## src/rtl/fixed_point_divider.sv

```systemverilog
// fixed_point_divider: sequential sign-magnitude restoring divider, y = a / b, one quotient bit per clock
// Word format [sign | q_m integer | q_n fraction]; quotient truncated toward zero.
// Ports:
//   clk_i, reset_i (async, active-low)
//   valid_in / ready_out  : operand handshake, a_in dividend, b_in divisor
//   valid_out / ready_in  : result handshake, y_out quotient
//   overflow_out          : quotient magnitude saturated to all ones
//   div_by_zero_out       : divisor magnitude was zero (+0 or -0)
module fixed_point_divider #(
   parameter int sign = 1,
   parameter int q_m  = 16,
   parameter int q_n  = 16
) (
   input  logic                      clk_i,
   input  logic                      reset_i,
   input  logic                      valid_in,
   output logic                      ready_out,
   input  logic [sign+q_m+q_n-1:0]   a_in,
   input  logic [sign+q_m+q_n-1:0]   b_in,
   output logic                      valid_out,
   input  logic                      ready_in,
   output logic [sign+q_m+q_n-1:0]   y_out,
   output logic                      overflow_out,
   output logic                      div_by_zero_out
);
   localparam int W    = sign + q_m + q_n;
   localparam int M    = q_m + q_n;
   localparam int ITER = q_m + 2 * q_n;
   localparam int CW   = $clog2(ITER);
   typedef enum logic [1:0] {IDLE, CALC, DONE} state_t;
   state_t          state_q;
   logic [ITER-1:0] d_q;
   // only ITER-1 quotient bits need storing: the final step supplies the LSB
   logic [ITER-2:0] q_q;
   logic [ITER-1:0] q_d;
   // remainder stays below the divisor after every step, so M bits hold it;
   // the extra bit of the trial remainder lives only in r_sh
   logic [M-1:0]    r_q, r_d, b_q, a_mag, b_mag, mag_d;
   logic [M:0]      r_sh;
   logic [CW-1:0]   cnt_q;
   logic [W-1:0]    y_q, y_d;
   logic            s_q, s_in, ge, ovf_d, ovf_q, dbz_q;
   always_comb begin
      a_mag = a_in[M-1:0];
      b_mag = b_in[M-1:0];
      s_in  = (sign != 0) && (a_in[W-1] ^ b_in[W-1]);
      r_sh  = {r_q, d_q[ITER-1]};
      ge    = r_sh >= {1'b0, b_q};
      r_d   = ge ? M'(r_sh - {1'b0, b_q}) : r_sh[M-1:0];
      q_d   = {q_q, ge};
      ovf_d = |q_d[ITER-1:M];
      mag_d = ovf_d ? {M{1'b1}} : q_d[M-1:0];
      // sign only on a non-zero magnitude, so -0 is never produced
      y_d   = W'(mag_d) | (W'(s_q & |mag_d) << M);
   end
   always_ff @(posedge clk_i or negedge reset_i) begin
      if (!reset_i) begin
         state_q <= IDLE;
         d_q     <= '0;
         q_q     <= '0;
         r_q     <= '0;
         b_q     <= '0;
         s_q     <= 1'b0;
         cnt_q   <= '0;
         y_q     <= '0;
         ovf_q   <= 1'b0;
         dbz_q   <= 1'b0;
      end else begin
         case (state_q)
            IDLE: if (valid_in) begin
               d_q   <= {a_mag, {q_n{1'b0}}};
               b_q   <= b_mag;
               s_q   <= s_in;
               r_q   <= '0;
               q_q   <= '0;
               cnt_q <= CW'(ITER - 1);
               if (b_mag == '0) begin
                  y_q     <= W'({M{1'b1}}) | (W'(s_in) << M);
                  ovf_q   <= 1'b0;
                  dbz_q   <= 1'b1;
                  state_q <= DONE;
               end else begin
                  state_q <= CALC;
               end
            end
            CALC: begin
               r_q <= r_d;
               q_q <= q_d[ITER-2:0];
               d_q <= d_q << 1;
               if (cnt_q == '0) begin
                  y_q     <= y_d;
                  ovf_q   <= ovf_d;
                  dbz_q   <= 1'b0;
                  state_q <= DONE;
               end else begin
                  cnt_q <= cnt_q - CW'(1);
               end
            end
            DONE: if (ready_in) state_q <= IDLE;
            default: state_q <= IDLE;
         endcase
      end
   end
   assign ready_out       = state_q == IDLE;
   assign valid_out       = state_q == DONE;
   assign y_out           = y_q;
   assign overflow_out    = ovf_q;
   assign div_by_zero_out = dbz_q;
endmodule

```

## config.mk

```make
export PLATFORM = asap7
export DESIGN_NAME = fixed_point_divider
export DESIGN_NICKNAME = d
export VERILOG_FILES = /design/src/rtl/fixed_point_divider.sv
export SDC_FILE = /design/constraint.sdc
export NUM_CORES = 1
export LEC_CHECK = 0
export ABC_AREA = 1
export BUFFER_PORTS_ARGS = -buffer_cell BUFx2_ASAP7_75t_R
export CORE_MARGIN = 1.5
export CORE_UTILIZATION = 30
export CORNER = BC
export CTS_CLUSTER_SIZE = 8
export DETAILED_ROUTE_END_ITERATION = 8
export PLACE_DENSITY_LB_ADDON = 0.15
export SETUP_SLACK_MARGIN = 30.0
export SLEW_MARGIN = 20
export SYNTH_ARGS = -nofsm -noshare
export SYNTH_HDL_FRONTEND = slang
export SYNTH_SLANG_ARGS = --single-unit
```

## constraint.sdc

```tcl
# times in ps, capacitances in fF
create_clock -name clk_i -period 304 [get_ports clk_i]
set_input_delay 45.6 -clock clk_i [delete_from_list [all_inputs] [get_ports clk_i]]
set_output_delay 45.6 -clock clk_i [all_outputs]
set_load 1 [all_outputs]
```

==> impl_metrics.ini, run 1 <==
[critical_path]
r2r_cells = 14
crit_path_end_kind = flop
startpoint = r_q[21]$_DFFE_PN0P_
crit_path_start_kind = flop
r2r_end = r_q[6]$_DFFE_PN0P_
cp.required_ps = 356
critPathMaxStageDelay_ps = 54
reg2reg_slack_ps = 32
arrival_ps = 324
r2r_start = r_q[21]$_DFFE_PN0P_
worstSetupPathType = reg2reg
path_cells = XNOR2x1, NAND2x1, NOR2x1, NAND2x1, INVx2, NAND2x2, INVx2, NAND2x2, AOI21x1, NOR2x2, BUFx12f, BUFx3, NOR2x2, OAI21x1
crit_slowest_cell = DFFASRHQNx1
worstPathMaxFanout = 18
crit_end = r_q[6]$_DFFE_PN0P_

[clock_network]
cts.sinks = 187
htree_levels = 4
clk_latency_ps = 70
numCtsBuffers = 17
cts_buffer_depth = 2
tritoncts = done
root_buffer = BUFx8
clk_pin_slew_ps = 13

[drt]
avgRoutedWirePerCell_um = 2.08
postRouteAntennaNets = 0
dr.pass1.iters = 4
wl_m3_um = 1970
wl_m4_um = 217
wl_m2_um = 1680
vias = 12400
drt-total-wl_um = 3960
viasPerCell = 6.54
drc = 0
drt_iter0_drc = 205

[layout]
fillers = 2903
fin_area_um2 = 216
area_growth_pct = 22.2
regArea_um2 = 70.9
drive_gt1_frac = 0.293
nets = 1784
antenna_cells = 0
multi_input_area_um2 = 91.5
fin_util = 0.371

[pwr]
swShare = 0.466
power_density_nw_per_um2 = 36200
p_clk_frac = 0.137
ir_drop_mv = 10.7
power_frac_seq = 0.207
switching_power_mw = 3.64
p_int_mw = 4.18
pwr-share-comb = 0.657
p_leak_nw = 113

[sta]
setup_tns_ps = 0
finalCriticalPeriod_ps = 272
finalSetupViolations = 0
final.period_utilization = 0.895
holdWs_ps = 3.06
slew_headroom = 0.349
maxSlewViolCount = 0
worst_pin_slew_ps = 208
skew_ps = 15.5
max_freq_mhz = 3680
rsz0062_at_grt = true
hold_violations = 0

[synth]
synth_area_leaders = DFFASRHQNx1 40%, NOR2x1 7.7%, AOI21x1 6.0%, NAND2x1 5.7%, AO21x1 5.5%
syn_area_per_cell_um2 = 0.135
synth_area_leader_cell = DFFASRHQNx1
syn_area_um2 = 177
synthDistinctLibCells = 37
synth_comb_area_leader = compound AO/OA/AOI/OAI gates
yosysWarnings = 1
synthArstFlopShare = 1.00
synthAdderAreaFrac = 0.00115
synth_cells = 1312
synth-compound-area-share = 0.243
synth-simple-area-share = 0.207
yosys_register_bits = 187
synth_xor_area_frac = 0.0646
yosysMostFrequentCell = INVx1
yosysTopAreaCellShare = 0.401
netlist_top_cells_count = 190 x INVx1, 187 x DFFASRHQNx1, 155 x NOR2x1
seq_area_frac_synth = 0.401
synthFlopType = DFFASRHQNx1

[die]
die_h_um = 27.3
start_util = 0.304
rows = 89
die-area_um2 = 744
coreArea_um2 = 583
die_w_um = 27.3
io_pins = 107

[global_route]
grt_start_max_net_pins = 75
grt_use_total = 0.0654
grt_pass1_vias = 11700
grt_remaining_overflow = 0
grt_pass1_wl_um = 6190

[place]
portBuffers = 106
hpwl_um = 2840
place_congestion = 0.547
placed_area_um2 = 195

[flow_run]
drv_cap = 0

[min_path]
hp-class = in2reg

[outcome]
outcome = complete, no violations
## stage by stage
| step | total power [mW] | cells | worst slack (ps) |
|---|---|---|---|
| floorplan | 5.87 | 1498 | 52.8 |
| global placement | 6.31 | 1738 | 29.5 |
| detailed placement | 6.31 | 1738 | 27.8 |
| CTS | 7.48 | 1828 | 25.3 |
| global route | 8.16 | 1904 | 23.2 |
| finish | 7.82 | 1904 | 32.0 |
## state kept, by name (all words and copies together) (netlist names)
register,cells
b_q,32
cnt_q,6
d_q,32
div_by_zero_out,1
overflow_out,1
q_q,47
r_q,32
s_q,1
state_q,2
y_out,33
## repair_timing
| item | CTS | global route |
|---|---|---|
| cloned | 0 | 1 |
| endpoints found under the hold margin | 50 | 20 |
| pin swaps | 1 | 14 |
| hold buffers | 44 | 18 |
| gates resized for setup | 1 | 24 |
| setup buffers | 14 | 57 |
| setup endpoints to repair | 11 | 24 |
## power groups by stage
stage          Combinational [mW]  Clock (mW)  Sequential (mW)
6_report                     5.13        1.07             1.62
3_5_place_dp                 4.64           0             1.66
5_1_grt                      5.39        1.12             1.64
3_3_place_gp                 4.65           0             1.66
2_1_floorplan                4.28           0             1.58
4_1_cts                      4.76        1.09             1.63
## logic make-up after synthesis
kind of cell | Yosys count
flops | 187
simple gates | 392
fa+ha+maj | 1
compound gates | 395
other cells | 1
buf+inv | 265
xor+xnor | 71
## cell usage in the layout, fill, tap and decap left out, drive strengths merged, types with 21 or more instances in the layout
master       n
AND2        51
AO21       112
AO32        46
AOI21       91
BUF        282
DFFASRHQN  187
INV        202
NAND2      126
NOR2       170
OA21        37
OAI21       84
TIEHI      187
XNOR2       21
XOR2        50
## critical path: cells and delay by family (launching register included)
family	cells	cell delay [ps]
xor+xnor	1	28
simple gates	7	96
buf+inv	4	55
flops	1	54
compound gates	2	19
## routing by layer
| layer | GRT usage | part of all wire | up-vias |
|---|---|---|---|
| M7 | 0 | 0 | - |
| M6 | 0 | 0 | 0 |
| M5 | 0.0139 | 0.023 | 0 |
| M4 | 0.0190 | 0.055 | 86 |
| M3 | 0.131 | 0.50 | 408 |
| M2 | 0.155 | 0.43 | 7087 |
| M1 | - | - | 4868 |
## cell type report
class	instances	share of cell area
clock inverters	15	0.0181
inverters	196	0.0404
tie cells	187	0.0378
flip-flops and latches	187	0.328
well taps	178	0.0240
multi-input cells	859	0.424
clock buffers	17	0.0246
repair buffers	265	0.104
## worst min path at each step
| stage | start | endpoint | slack (ps) | cells after the start |
|---|---|---|---|---|
| global route | b_in[0] | b_q[0]$_DFFE_PN0P_ | 0.3 | 3 |
| global placement | q_q[46]$_DFFE_PN0P_ | q_q[46]$_DFFE_PN0P_ | 38 | 1 |
| finish | b_in[0] | b_q[0]$_DFFE_PN0P_ | 3 | 3 |
| detailed placement | q_q[46]$_DFFE_PN0P_ | q_q[46]$_DFFE_PN0P_ | 38 | 1 |
| floorplan | reset_i | b_q[0]$_DFFE_PN0P_ | 29 | 0 |
| CTS | b_in[12] | b_q[12]$_DFFE_PN0P_ | 0.4 | 3 |
Power figures use the tool's default switching activity.
==> inputs of run 2 (changes only) <==
--- a/config.mk
+++ b/config.mk
@@ -8,7 +8,7 @@
 export ABC_AREA = 1
 export BUFFER_PORTS_ARGS = -buffer_cell BUFx2_ASAP7_75t_R
 export CORE_MARGIN = 1.5
-export CORE_UTILIZATION = 30
+export CORE_UTILIZATION = 50
 export CORNER = BC
 export CTS_CLUSTER_SIZE = 8
 export DETAILED_ROUTE_END_ITERATION = 8
==> run 2 against run 1 <==
Compared with the run above: hold slack improved by 1.7 ps; final cell count shrank 5.3%; critical path depth fell by 1; setup slack better by 3.5 ps; maximum frequency grew 1.3%; clock skew is 11 ps lower; wire length is 10% lower; non-clock buffer count decreased by 60; first-iteration DRC count grew 29%; count of clock-buffer cells in the layout unchanged; cell area down 4.5%; clock power shrank 26%; critical path type unchanged; largest cell class unchanged.
==> impl_metrics.ini, run 2 (synthesized netlist as in run 1, its figures left out) <==
[flow_run]
drv_cap = 0

[die]
die-area_um2 = 476
die_h_um = 21.8
rows = 69
io_pins = 107
start_util = 0.505
die_w_um = 21.8
coreArea_um2 = 350

[min_path]
min_from = b_in[7]
hp-class = in2reg

[layout]
drive_gt1_frac = 0.261
nets = 1724
antenna_cells = 0
fin_util = 0.590
final_common_cell = INVx1
area_growth_pct = 16.7
largest-register = q_q
largest_reg_flops = 47
fin_area_um2 = 206
stdcell_count = 1804
final_cell_mix = 190 x INVx1, 187 x DFFASRHQNx1, 187 x TIEHIx1

[sta]
holdWs_ps = 4.79
worst_pin_slew_ps = 142
skew_ps = 4.78
slew_headroom = 0.557
rsz0062_at_grt = true
setup_tns_ps = 0
finalCriticalPeriod_ps = 269
final.period_utilization = 0.883
max_freq_mhz = 3720
hold_violations = 0
finalSetupViolations = 0
setup_ws_ps = 35.4
maxSlewViolCount = 0

[global_route]
grt_use_total = 0.0910
grt_remaining_overflow = 0
grt_pass1_wl_um = 5750
grt_pass1_vias = 11600
grt_start_max_net_pins = 76

[pwr]
p_total_mw = 7.20
ir_drop_mv = 10.7
power_density_nw_per_um2 = 34900
p_leak_nw = 105

[drt]
postRouteAntennaNets = 0
avgRoutedWirePerCell_um = 1.97
drc = 0
vias = 12200
viasPerCell = 6.79
wl_m2_um = 1330
drt_iter0_drc = 264
dr.pass1.iters = 4
wl_m4_um = 269
wl_m3_um = 1860
drt-total-wl_um = 3560

[place]
place_congestion = 0.565
placed_area_um2 = 194
dp_slack_ps = 26.9
dp_cells = 1699
portBuffers = 106
hpwl_um = 2640

[critical_path]
crit_path_end_kind = flop
cp.required_ps = 355
reg2reg_slack_ps = 35
startpoint = b_q[20]$_DFFE_PN0P_
worstSetupPathType = reg2reg
arrival_ps = 320
worstPathMaxFanout = 7
crit_path_start_kind = flop
r2r_start = b_q[20]$_DFFE_PN0P_

[clock_network]
clk_latency_ps = 66
root_buffer = BUFx4
htree_levels = 4
tritoncts = done
clk_pin_slew_ps = 16
cts_buffer_depth = 2
cts.sinks = 187
numCtsBuffers = 17

[outcome]
outcome = complete, no violations
run 2: repair_timing:
action / 4_1_cts / 5_1_grt
pin swaps: 1 / 3
hold endpoints to repair: 60 / 5
resized for setup: 0 / 2
hold buffers: 42 / 5
setup buffers: 6 / 20
endpoints found under the setup margin: 26 / 49
run 2: final timing paths:
path                                         to  depth (start not counted)
max                         r_q[27]$_DFFE_PN0P_                         13
min                          b_q[7]$_DFFE_PN0P_                          3
max reg2reg                 r_q[27]$_DFFE_PN0P_                         13
min reg2reg                y_out[2]$_DFFE_PN0P_                          1
max in group asynchronous    r_q[0]$_DFFE_PN0P_                          4
min in group asynchronous   b_q[19]$_DFFE_PN0P_                          3
run 2: power breakdown:
group,internal (mW),leakage (nW),switching (mW)
registers,1.28,21.0,0.362
clock network,0.362,4.84,0.431
logic,2.09,79.4,2.69
total,3.73,105,3.48
run 2: layer usage:
layer	track usage	part of all wire	vias to the layer above
M1	-	-	4749
M2	0.203	0.37	6837
M3	0.194	0.52	575
M4	0.0247	0.076	84
M5	0.0199	0.026	0
M6	0	0	0
M7	0	0	-
run 2: layout make-up:
cell class                 instances  area [um2]
inverter                         196        8.66
timing repair buffer             205        16.5
tap                              138        4.02
fill                            1909         144
tie                              187        8.18
sequential                       187        70.9
clock buffer                      17        3.37
clock inverter                    15        3.63
multi-input combinational        859        91.2
run 2: critical path, stage by stage, from the launching register on:
cell         delay (ps)
DFFASRHQNx1          60
XOR2x2               32
NOR2x2               11
INVx2                10
NOR2x2               10
NAND2x1              11
NOR2x1               14
AOI21x1              11
OAI21x1              14
NOR2x2               20
BUFx3                24
AOI21x1              12
OAI21x1              12
NAND2x1               9
==> inputs of run 3 (changes only) <==
--- a/config.mk
+++ b/config.mk
@@ -6,6 +6,7 @@
 export NUM_CORES = 1
 export LEC_CHECK = 0
 export ABC_AREA = 1
+export ABC_CLOCK_PERIOD_IN_PS = 304
 export BUFFER_PORTS_ARGS = -buffer_cell BUFx2_ASAP7_75t_R
 export CORE_MARGIN = 1.5
 export CORE_UTILIZATION = 50
@@ -13,7 +14,7 @@
 export CTS_CLUSTER_SIZE = 8
 export DETAILED_ROUTE_END_ITERATION = 8
 export PLACE_DENSITY_LB_ADDON = 0.15
-export SETUP_SLACK_MARGIN = 30.0
+export SETUP_SLACK_MARGIN = 40.0
 export SLEW_MARGIN = 20
 export SYNTH_ARGS = -nofsm -noshare
 export SYNTH_HDL_FRONTEND = slang
==> run 3 against run 2 <==
Compared with the run above: register-to-register slack about the same; power grew 7.3%; sequential share of layout area fell by 1.5 points; maximum frequency increased by 0.48%; clock skew about the same; core utilization up 2.6 points; largest power group unchanged.
==> impl_metrics.ini, run 3 (synthesized netlist as in run 1, its figures left out) <==
[sta]
rsz0062_at_grt = true
slew_headroom = 0.546
skew_ps = 4.76
final.period_utilization = 0.879
hold_violations = 0
worst_pin_slew_ps = 145
finalSetupViolations = 0
max_freq_mhz = 3740
maxSlewViolCount = 0
setup_tns_ps = 0
finalCriticalPeriod_ps = 267

[critical_path]
worstSetupPathType = reg2reg
reg2reg_slack_ps = 37
worstPathMaxFanout = 6
crit_path_end_kind = flop
r2r_start = r_q[14]$_DFFE_PN0P_
r2r_end = r_q[17]$_DFFE_PN0P_
crit_path_start_kind = flop
r2r_cells = 12
cp.required_ps = 355
arrival_ps = 318

[global_route]
grt_use_total = 0.0916
grt_start_max_net_pins = 76
grt_pass1_wl_um = 5790
grt_pass1_vias = 11700
grt_remaining_overflow = 0

[die]
die-area_um2 = 476
die_h_um = 21.8
coreArea_um2 = 350
rows = 69
io_pins = 107
die_w_um = 21.8
start_util = 0.505

[drt]
avgRoutedWirePerCell_um = 1.96
vias = 12600
drc = 0
viasPerCell = 6.68
drt_iter0_drc = 218
dr.pass1.iters = 4
drt-total-wl_um = 3700
postRouteAntennaNets = 0

[clock_network]
numCtsBuffers = 17
root_buffer = BUFx4
cts.sinks = 187
cts_buffer_depth = 2
tritoncts = done
clk_latency_ps = 66
clk_pin_slew_ps = 15
htree_levels = 4

[place]
portBuffers = 106
hpwl_um = 2640
place_congestion = 0.565

[min_path]
min_to = b_q[26]$_DFFE_PN0P_
min_from = b_in[26]
hp-class = in2reg
whs_path_depth = 3

[pwr]
power_density_nw_per_um2 = 35800
p_leak_nw = 114
ir_drop_mv = 12.2

[layout]
largest-register = q_q
drive_gt1_frac = 0.310
antenna_cells = 0
area_growth_pct = 21.9
fin_util = 0.616
multi_input_area_um2 = 92.5
final_cell_mix = 187 x DFFASRHQNx1, 187 x TIEHIx1, 186 x INVx1
nets = 1810
largest_reg_flops = 47
fillers = 1898
regArea_um2 = 70.9

[flow_run]
drv_cap = 0

[outcome]
outcome = complete, no violations
run 3: changes by cell type in the layout (fill, tap and decap cells not counted):
cell     previous run  this run
NOR2x1            154       142
NOR2x2             16        29
INVx2               6        10
INVx1             190       186
BUFx8               0         1
BUFx4f              0         3
AND2x2             51        49
NAND2x1           115       109
BUFx3              38       113
NAND2x2            11        17
BUFx6f             13        18
AND2x4              0         2
BUFx2             152       153
run 3: worst max path at each step:
stage	start	slack, ps	end
3_3_place_gp	b_q[19]$_DFFE_PN0P_	29	r_q[30]$_DFFE_PN0P_
3_5_place_dp	b_q[22]$_DFFE_PN0P_	27	r_q[30]$_DFFE_PN0P_
2_1_floorplan	r_q[0]$_DFFE_PN0P_	53	r_q[8]$_DFFE_PN0P_
5_1_grt	r_q[14]$_DFFE_PN0P_	31	r_q[17]$_DFFE_PN0P_
6_report	r_q[14]$_DFFE_PN0P_	37	r_q[17]$_DFFE_PN0P_
4_1_cts	r_q[18]$_DFFE_PN0P_	39	r_q[8]$_DFFE_PN0P_
run 3: timing repair:
item / in CTS / in global routing
hold buffers: 42 / 6
endpoints found under the setup margin: 58 / 89
gates cloned: 0 / 4
hold endpoints to repair: 60 / 6
setup buffers: 17 / 90
pin swaps: 3 / 41
gates resized for setup: 2 / 40
run 3: worst max-delay path, cell delays in order, from the launching register on:
cell and delay (ps):
DFFASRHQNx1 55, XOR2x2 38, NOR2x2 14, NAND2x2 17
NOR2x2 12, NAND2x2 11, INVx2 7, NAND2x2 10
AOI21x1 16, NOR2x2 23, BUFx6f 22, NOR2x1 12
OAI21x1 9
run 3: layer usage:
| layer | share of wire | up-vias | wire, um | track usage |
|---|---|---|---|---|
| M7 | 0 | - | 0 | 0 |
| M6 | 0 | 0 | 0 | 0 |
| M5 | 0.025 | 0 | 91 | 0.0199 |
| M4 | 0.072 | 84 | 265 | 0.0247 |
| M3 | 0.53 | 568 | 1970 | 0.196 |
| M2 | 0.37 | 7057 | 1370 | 0.204 |
| M1 | - | 4920 | - | - |
run 3: stage by stage:
stage / power [mW] / hold slack, ps / cell area, um2 / std cells / setup WS, ps
after global routing: 8.01 / 0.311 / 216 / 1890 / 30.6
after CTS: 7.20 / 0.739 / 205 / 1790 / 38.8
after detailed placement: 6.29 / 38.7 / 194 / 1699 / 26.9
after global placement: 6.26 / 37.7 / 194 / 1699 / 29.2
after floorplan: 5.87 / 28.7 / 185 / 1498 / 52.8
final: 7.73 / 5.16 / 216 / 1890 / 36.7
run 3: report_power, final:
group / internal (mW) / switching, mW / total, mW
Sequential: 1.28 / 0.320 / 1.60
Combinational: 2.43 / 2.90 / 5.34
Clock: 0.362 / 0.432 / 0.794
Total: 4.07 / 3.66 / 7.73
run 3: area by class of cell:
cell class,count,area share
multi-input combinational,860,0.429
timing repair buffer,290,0.113
sequential,187,0.329
tie,187,0.0379
inverter,196,0.0404
clock inverter,15,0.0168
tap,138,0.0187
clock buffer,17,0.0156
